<file path="config.mk">
export PLATFORM = asap7
export DESIGN_NAME = instr_fetch_unit
export DESIGN_NICKNAME = d
export VERILOG_FILES = /design/src/rtl/riscv_pkg.sv /design/src/rtl/instr_fetch_unit.sv
export SDC_FILE = /design/constraint.sdc
export NUM_CORES = 1
export LEC_CHECK = 0
export ABC_AREA = 1
export BUFFER_PORTS_ARGS = -buffer_cell BUFx2_ASAP7_75t_R
export CAP_MARGIN = 20
export CORE_UTILIZATION = 30
export CORNER = BC
export CTS_BUF_LIST = BUFx8_ASAP7_75t_R
export DETAILED_ROUTE_END_ITERATION = 12
export GPL_TIMING_DRIVEN = 0
export PLACE_DENSITY = 0.52
export SYNTH_ARGS = -nofsm -noshare
export SYNTH_HDL_FRONTEND = slang
export SYNTH_SLANG_ARGS = --single-unit
</file>
<file path="constraint.sdc">
# times in ps, capacitances in fF
create_clock -name clk -period 180 [get_ports clk]
set_input_delay 9 -clock clk [delete_from_list [all_inputs] [get_ports clk]]
set_output_delay 9 -clock clk [all_outputs]
set_load 5 [all_outputs]
</file>
<file path="src/rtl/riscv_pkg.sv">
// Shared RISC-V definitions for the fetch front end and Control_Unit.
// Contents:
//   - opcode constants for the supported base instruction classes
//   - fetch_state_t, the fetch FSM state encoding
//   - INSTR_BYTES, the instruction size used for sequential PC advance
//   - is_supported_op(), true for the opcodes the datapath implements
package riscv_pkg;

  localparam logic [6:0] OP_RTYPE  = 7'b0110011;
  localparam logic [6:0] OP_LOAD   = 7'b0000011;
  localparam logic [6:0] OP_STORE  = 7'b0100011;
  localparam logic [6:0] OP_BRANCH = 7'b1100011;

  localparam int unsigned INSTR_BYTES = 4;

  typedef enum logic [2:0] {
    StIdle,
    StReq,
    StWait,
    StHold,
    StFlush
  } fetch_state_t;

  function automatic logic is_supported_op(input logic [6:0] op);
    return (op == OP_RTYPE) || (op == OP_LOAD) || (op == OP_STORE) || (op == OP_BRANCH);
  endfunction

endpackage

</file>
<file path="src/rtl/instr_fetch_unit.sv">
// Instruction fetch front end.
// Issues one instruction-memory request at a time from the PC, captures the
// returned word into an output register and offers it to decode with a
// valid/ready handshake. A branch/jump redirect overrides the PC and discards
// any response belonging to a fetch that was already in flight.
//
// Ports:
//   clk, rst_n                    clock, asynchronous active-low reset
//   imem_req_valid/ready/addr     request channel, addr is the current PC
//   imem_rsp_valid/data           one response per accepted request
//   instr_valid/ready             handshake towards decode
//   instr, instr_pc, opcode       registered word, its PC, and instr[6:0]
//   redirect_valid, redirect_pc   taken branch/jump, low two bits ignored
//   illegal                       unsupported opcode, qualified by instr_valid
//
// Optional feature: define FETCH_ILLEGAL_CHECK_EN to add the `illegal` port and
// its opcode check. Without the macro the port and logic are absent.
module instr_fetch_unit
  import riscv_pkg::*;
#(
  parameter int unsigned      XLEN     = 32,
  parameter logic [XLEN-1:0]  RESET_PC = '0
) (
  input  logic            clk,
  input  logic            rst_n,
  // Instruction memory request
  output logic            imem_req_valid,
  input  logic            imem_req_ready,
  output logic [XLEN-1:0] imem_req_addr,
  // Instruction memory response
  input  logic            imem_rsp_valid,
  input  logic [31:0]     imem_rsp_data,
  // Decode side
  output logic            instr_valid,
  input  logic            instr_ready,
  output logic [31:0]     instr,
  output logic [XLEN-1:0] instr_pc,
  output logic [6:0]      opcode,
`ifdef FETCH_ILLEGAL_CHECK_EN
  output logic            illegal,
`endif
  // Redirect
  input  logic            redirect_valid,
  input  logic [XLEN-1:0] redirect_pc
);

  fetch_state_t    state_q, state_d;
  logic [XLEN-1:0] pc_q, pc_d;
  logic            req_valid_q, req_valid_d;
  logic [31:0]     instr_q, instr_d;
  logic [XLEN-1:0] instr_pc_q, instr_pc_d;
  logic            instr_valid_q, instr_valid_d;
  logic            capture;

  logic [XLEN-1:0] redirect_target;
  logic [XLEN-1:0] pc_next_seq;

  assign redirect_target = {redirect_pc[XLEN-1:2], 2'b00};
  // Natural overflow gives the required modulo-2^XLEN wrap.
  assign pc_next_seq     = pc_q + XLEN'(INSTR_BYTES);

  // Redirect target is word aligned, so the low address bits are never used.
  logic unused_redirect_lsbs;
  assign unused_redirect_lsbs = ^redirect_pc[1:0];

  always_comb begin
    state_d       = state_q;
    pc_d          = pc_q;
    instr_d       = instr_q;
    instr_pc_d    = instr_pc_q;
    instr_valid_d = instr_valid_q;
    capture       = 1'b0;

    unique case (state_q)
      StIdle: begin
        state_d = StReq;
      end

      StReq: begin
        if (redirect_valid) begin
          pc_d          = redirect_target;
          instr_valid_d = 1'b0;
          // An accepted old-address request still owes us a response.
          state_d       = imem_req_ready ? StFlush : StReq;
        end else if (imem_req_ready) begin
          state_d = StWait;
        end
      end

      StWait: begin
        if (redirect_valid) begin
          pc_d          = redirect_target;
          instr_valid_d = 1'b0;
          state_d       = imem_rsp_valid ? StReq : StFlush;
        end else if (imem_rsp_valid) begin
          capture       = 1'b1;
          instr_d       = imem_rsp_data;
          instr_pc_d    = pc_q;
          instr_valid_d = 1'b1;
          pc_d          = pc_next_seq;
          state_d       = StHold;
        end
      end

      StHold: begin
        // A redirect alongside instr_ready still completes the decode handshake.
        if (redirect_valid) begin
          pc_d          = redirect_target;
          instr_valid_d = 1'b0;
          state_d       = StReq;
        end else if (instr_ready) begin
          instr_valid_d = 1'b0;
          state_d       = StReq;
        end
      end

      StFlush: begin
        if (redirect_valid) begin
          pc_d          = redirect_target;
          instr_valid_d = 1'b0;
        end
        // Leave only once the stale response has been swallowed, otherwise
        // it could be mistaken for the reply to the next request.
        if (imem_rsp_valid) begin
          state_d = StReq;
        end
      end

      default: begin
        state_d = StIdle;
      end
    endcase

    req_valid_d = (state_d == StReq);
  end

  always_ff @(posedge clk or negedge rst_n) begin
    if (!rst_n) begin
      state_q       <= StIdle;
      pc_q          <= RESET_PC;
      req_valid_q   <= 1'b0;
      instr_q       <= '0;
      instr_pc_q    <= '0;
      instr_valid_q <= 1'b0;
    end else begin
      state_q       <= state_d;
      pc_q          <= pc_d;
      req_valid_q   <= req_valid_d;
      instr_q       <= instr_d;
      instr_pc_q    <= instr_pc_d;
      instr_valid_q <= instr_valid_d;
    end
  end

  assign imem_req_valid = req_valid_q;
  assign imem_req_addr  = pc_q;
  assign instr_valid    = instr_valid_q;
  assign instr          = instr_q;
  assign instr_pc       = instr_pc_q;
  assign opcode         = instr_q[6:0];

`ifdef FETCH_ILLEGAL_CHECK_EN
  logic illegal_q, illegal_d;

  always_comb begin
    illegal_d = illegal_q;
    if (capture) begin
      illegal_d = ~is_supported_op(imem_rsp_data[6:0]);
    end
  end

  always_ff @(posedge clk or negedge rst_n) begin
    if (!rst_n) begin
      illegal_q <= 1'b0;
    end else begin
      illegal_q <= illegal_d;
    end
  end

  assign illegal = illegal_q & instr_valid_q;
`else
  logic unused_capture;
  assign unused_capture = capture;
`endif

endmodule

</file>
# Word level (Yosys, flattened, before mapping)
# Index checks and enable logic that the tools add are counted.
# totals
output_inout_bits,105
elab_cells,45
reg_bits,101
inputBits,70
# classes
n_reduce_logical,8
n_addsub,1
bitwise_logic,1
eq_ne,9
muxes,20
# op_table
cell,n
$mux W32,3
$pmux W32 S2,1
$add A32 B3 Y32 const B,1
$mux W3,9
$pmux W3 S5,1
$eq A3 B1 Y1 const B,2
$eq A3 B2 Y1 const B,2
$ne A3 B3 Y1 const B,2
$reduce_and A3 Y1,2
$mux W1,5
$ne A2 B1 Y1 const B,2
$reduce_and A4 Y1,1
$eq A3 B3 Y1 const B,1
$logic_not A3 Y1,1
$pmux W1 S3,1
$reduce_bool A3 Y1,1
$reduce_or A3 Y1,1
$reduce_bool A2 Y1,1
$reduce_or A2 Y1,1
$not A1 Y1,1

# Depth between registers and ports, before layout
# Gate-level depths: netlist (run 1).
# depth
ltp_word,4
depth_mapped,10
depth_no_buf,9

# Worst setup path after synthesis (run 1)
# OpenSTA, ideal clock, no wires.
# synth_timing
kind,register to register
from,reg pc_q[2] (netlist: imem_req_addr[2])
to,reg pc_q[15] (netlist: imem_req_addr[15])
path_buffers,0
stages_incl_launch_ff,8
t_arrival_ps,190.0
setup_ps,15.2
synth_period_minus_slack_ps,205.2
required_time_ps,164.8
setup_slack_ps,-25.2
path_cell_list,DFFASRHQNx1 -> NOR2x2 -> NAND2x1 -> NOR2x1 -> NAND2x1 -> XOR2x2 -> NOR2x1 -> OAI21x1
# synth_between
elab_chain_len,4
# synth_lines
item,line_no,rtl
start: declaration,instr_fetch_unit.sv:48,"logic [XLEN-1:0] pc_q, pc_d;"
start signal: assignment,instr_fetch_unit.sv:147,pc_q <= pc_d;
$add A32 B3 Y32,instr_fetch_unit.sv:60,assign pc_next_seq = pc_q + XLEN'(INSTR_BYTES);
$mux W32,instr_fetch_unit.sv:95,end else if (imem_rsp_valid) begin
$mux W32,instr_fetch_unit.sv:91,if (redirect_valid) begin
$pmux W32 S2,instr_fetch_unit.sv:74,unique case (state_q)
# No other way between the ends. The select of a mux whose other input is x is not followed.
# A chain may end at the register's enable or synchronous reset.

# Final worst setup path (run 1)
# layout_timing
from,reg state_q[1]
to,reg pc_q[7] (netlist: imem_req_addr[7])
# layout_between
elab_chain_len,4
elab_cells_between_ends,10
classes_between,6 x eq/ne; 1 x mux; 3 x reduce/logical
# layout_lines
item,line_no,rtl
start: declaration,instr_fetch_unit.sv:47,"fetch_state_t state_q, state_d;"
start signal: assignment,instr_fetch_unit.sv:139,state_q <= StIdle;
start signal: assignment,instr_fetch_unit.sv:146,state_q <= state_d;
"$eq A3 B3 Y1, or another cell as far along",instr_fetch_unit.sv:74,
$reduce_or A3 Y1 (no source line),-,
$ne A2 B1 Y1 (no source line) or $reduce_bool A2 Y1 (tied branches),-,
$reduce_and A3 Y1 (no source line),-,
# Several ways; a longest one is shown, not always the timed one.

==> results.md, run 1 <==
- Post-DP Area: ~100 µm²
- VDD IR max: 0.0139 V
- Final Cycle Share: 112%
- Routed WL: 2.38 mm
- HP Start: redirect_pc[14]
- Failing checks: negative setup slack
- Overflow after GRT: 0
- Vias in the first global route: 6908
- Clk_skew: 3.61 ps
- Placeable Area: between 200 and 300 µm²
- Proportion of power drawn by the clock network: a little under an eighth
- Via density: 5.85
- H-tree Lvls: 3
- Clock sinks: 97
- Status: finished, violations left
- WL/cell: 1.95 µm
- Yosys top cell area share: 44.2%
- Synth area leader: DFFASRHQNx1
- FF-to-FF Start: state_q[1]
- Switching Share: between 40% and 50%
- Hold Path Class: in -> reg
- Rows: 61
- Area delta synth->final: 47.1%
- Achievable Freq: just under 5 GHz
- DP Wirelength: around 1.8 mm
- Gr usage total: 8.46%
- Top-Level Pins: 175
- Die X: 18.6 µm
- Slew margin rel.: 67.4%
- Final count of hold timing violations: 0
- Top post-synthesis cells by area: DFFASRHQNx1 (44%), AO21x1 (8.2%), NAND2x1 (7.9%)
- Iter 0 DRT Violations: 146
- Crit path capture type: flip-flop
- Crit. Startpoint: state_q[1]
- Clock transition at path regs: about 15 ps
- First-pass GRT wire length: 3.64 mm
- NetSw: 2360 µW
- Min cycle time layout: 201 ps
- Maximum fanout along the worst path: 5
- Diode count: 0
- ANT nets after route: 0
- Count of cell types in the netlist: 29
- Syn_area_per_cell: 0.128 µm²
- # DRC: 0
- Largest net degree at the start of global routing: 38
- Setup Total Neg Slack: -1341 ps
- Initial Util: 30.4%
- Part of the power in registers: 30.4%
- Global placer's final weighted congestion: between 0.5 and 0.6
- YS warnings: 1
- # setup viols final: 92
- Comb pwr share: around 58%
- Share of layout cells above drive strength 1: 40.0%
- Slew Limit Fails: 0
- Via count: 7144
- Power Total: 5100 µW
- Leak: 0.0658 µW
- Commonest non-fill, non-tap cell in the layout: BUFx2
- Root buf cell: BUFx8
- Die ar.: 348 µm²
- Final WS setup: -21.0 ps
- MaxCap Viol Count: 0
- Fill cell count: 1586
- Arrival @ worst endpoint: 239 ps
- Cell count after synthesis: roughly 650
- Num CTS Buffers: 9
- Skew-Pair Late Insertion Delay: 43 ps
- PD cells: 41700 nW/µm²
- CP required: 218 ps
- Hold_ws: between 2 and 2.5 ps
- Pint: 2740 µW
- Fin nets: between 1000 and 1500
- Max Root-Sink Buffers: 2
- Crit path kind: reg -> reg
- Port buffer count: about 170
- Worst Tran Pin Value: 104 ps
- Number of synthesized register bits: 97
- Height of the die: 18.6 µm
- Post-Syn Area: 83.1 µm²
- RSZ-0062 raised after global routing: true
- Final instance area: 122 µm²
- DR pass1 iterations: 3
- Kind of launch point of the worst setup path: flip-flop
- Post-synthesis sequential area ratio: 44.2%
- Most frequent cells in the layout: BUFx2 (318), INVx1 (107), DFFASRHQNx1 (97), TIEHIx1 (97), AO21x1 (78)
- CTS tree: done
==> what timing repair did <==
action | in CTS | in global routing
hold buffers | 126 | 0
setup buffers | 25 | 4
setup endpoints to repair | 92 | 92
cloned | 10 | 0
endpoints found under the hold margin | 92 | 0
gates resized for setup | 68 | 3
pin swaps | 51 | 30
==> critical path, stage by stage, from the launching register on <==
cell,delay (ps)
DFFASRHQNx1,54
INVx1,13
OR3x1,25
AO21x2,22
NAND2x2,16
BUFx6f,17
BUFx3,17
AND3x1,21
NOR2x1,9
==> flip-flops by register name, summed over array words and instances (netlist names) <==
signal          flops
instr_valid         1
imem_req_valid      1
instr_pc           30
instr              32
state_q             3
imem_req_addr      30
==> per-stage QoR <==
| step | instances | worst slack [ps] | util [%] |
|---|---|---|---|
| finish | 1221 | -21.0 | 44.8 |
| global route | 1221 | -25.5 | 44.8 |
| CTS | 1217 | -17.6 | 44.6 |
| detailed placement | 1040 | -40.7 | 38.2 |
| global placement | 1038 | -40.3 | 38.0 |
| floorplan | 748 | -17.6 | - |
==> cells in the mapped netlist <==
library cell / count
XOR2x2: 3
INVx1: 107
AND3x1: 67
BUFx2: 36
NOR3x1: 1
TIEHIx1: 1
BUFx3: 3
OR2x2: 10
BUFx6f: 2
AOI21x1: 28
AND2x2: 4
OR3x1: 1
AO21x1: 78
NAND2x1: 75
NOR2x1: 60
AOI22x1: 1
TIELOx1: 1
NAND3x1: 3
NAND2x2: 2
BUFx4f: 1
INVx2: 5
OA211x2: 1
NOR2x2: 2
AO21x2: 1
OA21x2: 3
INVx3: 1
OAI21x1: 53
OAI22x1: 2
DFFASRHQNx1: 97
==> cell families (layout without fill, tap and decap cells) <==
kind of cell    Yosys count  count (layout)  share of synthesized area [%]
flops                    97              97                           44.2
xor+xnor                  3               3                          0.579
simple gates            225             225                           24.3
other cells               2             101                          0.105
buf+inv                 155             506                           10.0
compound gates          167             167                           20.7
==> path summary, 6_finish.rpt <==
check | endpoint | slack, ps | depth (start not counted)
setup reg to reg | imem_req_addr[7] | -21 | 8
min in group asynchronous | imem_req_addr[25] | 11 | 5
max in group asynchronous | instr[9] | 124 | 6
hold / removal | imem_req_addr[14] | 2 | 5
setup / recovery | imem_req_addr[7] | -21 | 8
hold reg to reg | instr_pc[28] | 46 | 2
==> layout make-up <==
type | instances | area [µm²] | area share [%]
tap | 122 | 3.56 | 2.91
buffer | 42 | 4.84 | 3.96
sequential | 97 | 36.8 | 30.1
timing repair inverter | 1 | 0.0729 | 0.0596
tie | 101 | 4.42 | 3.61
clock inverter | 4 | 0.321 | 0.262
multi-input combinational | 395 | 38.8 | 31.7
inverter | 113 | 5.13 | 4.20
timing repair buffer | 334 | 26.2 | 21.5
clock buffer | 12 | 2.10 | 1.72
==> power by group through the flow <==
stage	Combinational [µW]	Clock, µW	Sequential (µW)
after detailed placement	2660	0	1580
after floorplan	1990	0	1550
final	2940	613	1550
after global routing	3070	645	1570
after global placement	2650	0	1580
after CTS	2950	623	1550
==> layer usage <==
metal | up-vias | share of wire [%] | wire [µm] | GRT usage (%)
M1 | 2825 | - | - | -
M2 | 3858 | 41 | 975 | 19.8
M3 | 345 | 47 | 1110 | 16.5
M4 | 116 | 7.3 | 173 | 2.31
M5 | 0 | 5.0 | 118 | 2.97
M6 | 0 | 0 | 0 | 0
M7 | - | 0 | 0 | 0
Power figures use the tool's default switching activity.
==> inputs of run 2 (changes only) <==
--- a/config.mk
+++ b/config.mk
@@ -13,7 +13,7 @@
 export CTS_BUF_LIST = BUFx8_ASAP7_75t_R
 export DETAILED_ROUTE_END_ITERATION = 12
 export GPL_TIMING_DRIVEN = 0
-export PLACE_DENSITY = 0.52
+export PLACE_DENSITY = 0.5
 export SYNTH_ARGS = -nofsm -noshare
 export SYNTH_HDL_FRONTEND = slang
 export SYNTH_SLANG_ARGS = --single-unit
==> constraint.sdc (replaced) <==
# times in ps, capacitances in fF
create_clock -name clk -period 232 [get_ports clk]
set_input_delay 11.6 -clock clk [delete_from_list [all_inputs] [get_ports clk]]
set_output_delay 11.6 -clock clk [all_outputs]
set_load 5 [all_outputs]
==> run 2 against run 1 <==
The flow now finishes without violations. Clock skew shrank 0.31 ps. Total power fell by 26%. Clock power is 25% lower. Count of clock-buffer cells in the layout shrank 1.
==> results.md, run 2 (synthesis gave the netlist of run 1 again) <==
- Worst Tran Pin Value: 70.6 ps (was 104 ps)
- PD cells: 32800 nW/µm² (was 41700 nW/µm²)
- ANT nets after route: 0 (unchanged)
- Via density: 5.94 (was 5.85)
- CP required: 261 ps (was 218 ps)
- Crit path capture type: flip-flop (unchanged)
- RSZ-0062 raised after global routing: false (was true)
- Die ar.: 348 µm² (unchanged)
- Max Root-Sink Buffers: 2 (unchanged)
- Maximum fanout along the worst path: 10 (was 5)
- Overflow after GRT: 0 (unchanged)
- Final Cycle Share: 95.0% (was 112%)
- Arrival @ worst endpoint: 249 ps (was 239 ps)
- DR pass1 iterations: 2 (was 3)
- Setup Total Neg Slack: 0 ps (was -1341 ps)
- # DRC: 0 (unchanged)
- Hold Path Class: in -> reg (unchanged)
- Commonest non-fill, non-tap cell in the layout: BUFx2 (unchanged)
- DP Wirelength: 1.74 mm (was 1.75 mm)
- Global placer's final weighted congestion: 0.540 (was 0.537)
- H-tree Lvls: 3 (unchanged)
- Share of layout cells above drive strength 1: 35.4% (was 40.0%)
- Most frequent cells in the layout: BUFx2 (310), INVx1 (108), DFFASRHQNx1 (97), TIEHIx1 (97), AO21x1 (78) (was BUFx2 (318), INVx1 (107), DFFASRHQNx1 (97), TIEHIx1 (97), AO21x1 (78))
- Crit path kind: reg -> reg (unchanged)
- Num CTS Buffers: 9 (unchanged)
- Height of the die: 18.6 µm (unchanged)
- Fin nets: 1109 (was 1164)
- Initial Util: 30.4% (unchanged)
- Iter 0 DRT Violations: 75 (was 146)
- CTS tree: done (unchanged)
- Hold_ws: 1.40 ps (was 2.21 ps)
- Leak: 0.0551 µW (was 0.0658 µW)
- MaxCap Viol Count: 0 (unchanged)
- Post-DP Area: 104 µm² (about the same)
- Port buffer count: 168 (unchanged)
- Diode count: 0 (unchanged)
- VDD IR max: 0.0102 V (was 0.0139 V)
- Clk_skew: 3.30 ps (was 3.61 ps)
- Slew Limit Fails: 0 (unchanged)
- Skew-Pair Late Insertion Delay: 43 ps (about the same)
- Min cycle time layout: 220 ps (was 201 ps)
- Slew margin rel.: 77.9% (was 67.4%)
- Largest net degree at the start of global routing: 40 (was 38)
- Achievable Freq: 4.54 GHz (was 4.97 GHz)
- Gr usage total: 7.98% (was 8.46%)
- Clock sinks: 97 (unchanged)
- WL/cell: 1.94 µm (was 1.95 µm)
- Area delta synth->final: 37.6% (was 47.1%)
- Top-Level Pins: 175 (unchanged)
- Rows: 61 (unchanged)
- Kind of launch point of the worst setup path: flip-flop (unchanged)
- Status: complete, no violations (was finished, violations left)
- # setup viols final: 0 (was 92)
- Final count of hold timing violations: 0 (unchanged)
- Routed WL: 2.26 mm (was 2.38 mm)
- Root buf cell: BUFx8 (unchanged)
- Vias in the first global route: 6669 (was 6908)
- Clock transition at path regs: 15 ps (about the same)
- Max reg flops: 32 (unchanged)
- First-pass GRT wire length: 3.45 mm (was 3.64 mm)
- Via count: 6923 (was 7144)
- Final instance area: 114 µm² (was 122 µm²)
- Die X: 18.6 µm (unchanged)
- Placeable Area: 273 µm² (unchanged)
[run 2: cell count changes in the layout (fill, tap and decap cells not counted), moves of 2 or more]
cell     change
NOR2x2       -6
INVx3        +2
NAND2x1      +8
INVx4        -3
BUFx2        -8
BUFx3       -20
NAND2x2      -8
BUFx12f      -6
BUFx6f      -19
NOR2x1       +6
[run 2: report_power, final]
part	internal [µW]	total (µW)	switching, µW
clock network	225	459	234
registers	998	1210	207
logic	754	2090	1330
total	1980	3750	1780
[run 2: worst paths after layout]
check | start | endpoint | slack [ps] | cells past startpoint
worst max-delay path | state_q[2] | instr_pc[25] | 12 | 9
worst min-delay path | imem_rsp_valid | imem_req_addr[31] | 1 | 5
worst max register to register | state_q[2] | instr_pc[25] | 12 | 9
worst min register to register | imem_req_addr[16] | imem_req_addr[16] | 47 | 1
max in group asynchronous | rst_n | instr[25] | 189 | 4
min in group asynchronous | rst_n | imem_req_addr[24] | 8 | 4
[run 2: stage by stage]
step	worst slack, ps	util (%)	std cells	total power [µW]
2_1_floorplan	26.8	-	748	2730
3_3_place_gp	3.21	37.8	1038	3270
3_5_place_dp	4.36	38.1	1040	3280
4_1_cts	0.401	41.7	1163	3770
5_1_grt	1.73	41.9	1166	3900
6_report	11.6	41.9	1166	3750
[run 2: cell type report]
cell class              instances  area [µm²]
repair buffers                280        20.9
multi-input cells             395        38.0
clock inverters                 5       0.365
plain buffers                  42        3.35
flip-flops and latches         97        36.8
fillers                      1567         159
clock buffers                  11        1.92
tie cells                     101        4.42
inverters                     113        5.04
well taps                     122        3.56
[run 2: routing by layer]
| metal | global-route usage (%) | vias to the layer above | wire [µm] |
|---|---|---|---|
| M7 | 0 | - | 0 |
| M6 | 0 | 0 | 0 |
| M5 | 2.66 | 0 | 108 |
| M4 | 2.31 | 114 | 169 |
| M3 | 15.2 | 348 | 1020 |
| M2 | 19.1 | 3746 | 960 |
| M1 | - | 2715 | - |
[run 2: critical path: stages, from the launching register on]
cell and delay, ps:
DFFASRHQNx1 46, INVx2 11, NOR2x1 12, NAND2x1 17
INVx1 17, NAND2x2 19, NOR2x1 14, INVx2 16
BUFx2 27, AO21x1 19
[run 2: timing repair]
item	in CTS	in global routing
endpoints found under the hold margin	85	1
setup buffers	0	2
gates resized for setup	0	4
endpoints found under the setup margin	0	27
hold buffers	107	1
==> inputs of run 3 (changes only) <==
--- a/config.mk
+++ b/config.mk
@@ -12,7 +12,6 @@
 export CORNER = BC
 export CTS_BUF_LIST = BUFx8_ASAP7_75t_R
 export DETAILED_ROUTE_END_ITERATION = 12
-export GPL_TIMING_DRIVEN = 0
 export PLACE_DENSITY = 0.5
 export SYNTH_ARGS = -nofsm -noshare
 export SYNTH_HDL_FRONTEND = slang
==> run 3 against run 2 <==
Flip-flop and latch count is the same. Global-route usage shrank 0.46 points. Fmax shrank 1.5%. Total power shrank 2.6%. Critical path depth is the same. Die area is the same. Sequential power is essentially flat. Clock power shrank 7.2%. Routed wire length shrank 7.3%. Final area shrank 2.2%. Critical path type unchanged. Critical endpoint is now instr_pc[6]. Largest cell class unchanged.
==> results.md, run 3 (synthesis gave the netlist of run 1 again) <==
- ANT nets after route: 0 (unchanged)
- MaxCap Viol Count: 0 (unchanged)
- H-tree Lvls: 3 (unchanged)
- Status: complete, no violations (unchanged)
- Via density: 5.98 (was 5.94)
- Arrival @ worst endpoint: 254 ps (was 249 ps)
- DP Wirelength: 1.53 mm (was 1.74 mm)
- Top-Level Pins: 175 (unchanged)
- Kind of launch point of the worst setup path: flip-flop (unchanged)
- M4 wire length: 148 µm (was 169 µm)
- Gr usage total: 7.51% (was 7.98%)
- Area delta synth->final: 34.5% (was 37.6%)
- Largest delay contributor family on the critical path: buffers and inverters (unchanged)
- M3 Usage GRT: 14.4% (was 15.2%)
- Hold_ws: 1.95 ps (was 1.40 ps)
- CP bufs+invs: 4 (unchanged)
- Slew Limit Fails: 0 (unchanged)
- Max reg flops: 32 (unchanged)
- Final instance area: 112 µm² (was 114 µm²)
- Slew margin rel.: 61.4% (was 77.9%)
- Share of layout cells above drive strength 1: 33.5% (was 35.4%)
- Clock transition at path regs: 16 ps (was 15 ps)
- Port buffer count: 168 (unchanged)
- Num CTS Buffers: 9 (unchanged)
- Slowest CP cell: DFFASRHQNx1 (unchanged)
- CP required: 262 ps (was 261 ps)
- # DRC: 0 (unchanged)
- GR Layer Usage M4: 2.27% (was 2.31%)
- PD cells: 32700 nW/µm² (was 32800 nW/µm²)
- Largest net degree at the start of global routing: 60 (was 40)
- Util after Layout: 41.0% (was 41.9%)
- Maximum fanout along the worst path: 19 (was 10)
- Iter 0 DRT Violations: 115 (was 75)
- NetSw: 1750 µW (was 1780 µW)
- Die X: 18.6 µm (unchanged)
- CP max stage delay: 51 ps (was 46 ps)
- Skew-Pair Late Insertion Delay: 44 ps (was 43 ps)
- Post-CTS setup buffer count: 0 (unchanged)
- Switching Share: 47.9% (was 47.3%)
- Diode count: 0 (unchanged)
- Commonest non-fill, non-tap cell in the layout: BUFx2 (unchanged)
- Clk_skew: 4.75 ps (was 3.30 ps)
- DR pass1 iterations: 4 (was 2)
- WL/cell: 1.84 µm (was 1.94 µm)
- Setup Total Neg Slack: 0 ps (unchanged)
- CTS tree: done (unchanged)
- Crit path capture type: flip-flop (unchanged)
- GRT busiest layer: M2 (unchanged)
- Power Total: 3660 µW (was 3750 µW)
- M2 Routed Length: 896 µm (was 960 µm)
- Worst path cell trace: INVx2 -> NOR2x1 -> NAND2x1 -> INVx1 -> NAND2x2 -> NOR2x1 -> INVx2 -> BUFx3 -> AO21x1 (was INVx2 -> NOR2x1 -> NAND2x1 -> INVx1 -> NAND2x2 -> NOR2x1 -> INVx2 -> BUFx2 -> AO21x1)
- VDD IR max: 0.0105 V (was 0.0102 V)
- Clock sinks: 97 (unchanged)
- # setup viols final: 0 (unchanged)
- Fin nets: 1081 (was 1109)
- Part of the power in registers: 33.0% (was 32.1%)
- Achievable Freq: 4.47 GHz (was 4.54 GHz)
- Min cycle time layout: 224 ps (was 220 ps)
- Final count of hold timing violations: 0 (unchanged)
- M2 GRT Util: 18.0% (was 19.1%)
- Post-DP Area: 102 µm² (was 104 µm²)
- Vias in the first global route: 6608 (was 6669)
- Comb pwr share: 55.3% (was 55.6%)
- Via count: 6794 (was 6923)
- Height of the die: 18.6 µm (unchanged)
- Crit path kind: reg -> reg (unchanged)
- Global placer's final weighted congestion: 0.532 (was 0.540)
- RSZ-0062 raised after global routing: false (unchanged)
- Placeable Area: 273 µm² (unchanged)
- Routed length on M3: 954 µm (was 1.02 mm)
- First-pass GRT wire length: 3.33 mm (was 3.45 mm)
- Worst Tran Pin Value: 123 ps (was 70.6 ps)
- Max Root-Sink Buffers: 2 (unchanged)
- Root buf cell: BUFx8 (unchanged)
- Initial Util: 30.4% (unchanged)
- Most frequent cells in the layout: BUFx2 (279), INVx1 (109), DFFASRHQNx1 (97), TIEHIx1 (97), AO21x1 (78) (was BUFx2 (310), INVx1 (108), DFFASRHQNx1 (97), TIEHIx1 (97), AO21x1 (78))
- Overflow after GRT: 0 (unchanged)
- Proportion of power drawn by the clock network: 11.7% (was 12.2%)
- Die ar.: 348 µm² (unchanged)
- Critical path depth in cells: 9 (unchanged)
- Rows: 61 (unchanged)
- Pint: 1910 µW (was 1980 µW)
- Leak: 0.0531 µW (was 0.0551 µW)
- Hold Path Class: in -> reg (unchanged)
- Routed WL: 2.09 mm (was 2.26 mm)
- FF-to-FF path depth: 9 (unchanged)
- Worst hold stages: 4 (was 5)
- Final Cycle Share: 96.4% (was 95.0%)
[run 3: changes by cell type in the layout (fill, tap and decap cells not counted), sizes merged]
cell  previous run  this run
INV            118       119
BUF            333       303
[run 3: cell type report]
class	instances	area (µm²)
clock buffer	9	1.57
clock inverter	6	0.437
fill	1577	161
inverter	113	5.04
multi-input combinational	395	38.0
sequential	97	36.8
tap	122	3.56
tie	101	4.42
timing repair buffer	294	22.0
[run 3: metrics by stage]
stage,setup slack (ps),instances
3_5_place_dp,12.8,1011
6_report,8.29,1137
2_1_floorplan,26.8,748
4_1_cts,10.4,1137
5_1_grt,0.211,1137
3_3_place_gp,13.1,1011
[run 3: worst min-delay path, cell delays in order]
cell and delay, ps:
BUFx2 10, BUFx2 12, AND3x1 11, AO21x1 12
[run 3: worst paths after layout]
path	start	end	slack (ps)
min in group asynchronous	rst_n	imem_req_addr[8]	9
max reg2reg	state_q[2]	instr_pc[6]	8
max in group asynchronous	rst_n	instr[0]	190
min reg2reg	instr_pc[18]	instr_pc[18]	48
max	state_q[2]	instr_pc[6]	8
min	imem_rsp_data[27]	instr[27]	2
[run 3: timing repair]
item / 4_1_cts / 5_1_grt
hold buffers: 111 / 0
endpoints found under the setup margin: 0 / 1
endpoints found under the hold margin: 79 / 0
resized for setup: 0 / 1
[run 3: power groups by stage]
stage / clock network [µW] / logic [µW] / registers, µW
after floorplan: 0 / 1530 / 1200
after global placement: 0 / 2000 / 1220
after detailed placement: 0 / 2000 / 1230
after CTS: 435 / 2050 / 1210
after global routing: 451 / 2130 / 1230
final: 426 / 2020 / 1210
[run 3: routing by layer]
metal	part of all wire (%)	up-vias
M1	-	2658
M2	43	3696
M3	46	325
M4	7.1	115
M5	4.5	0
M6	0	0
M7	0	-
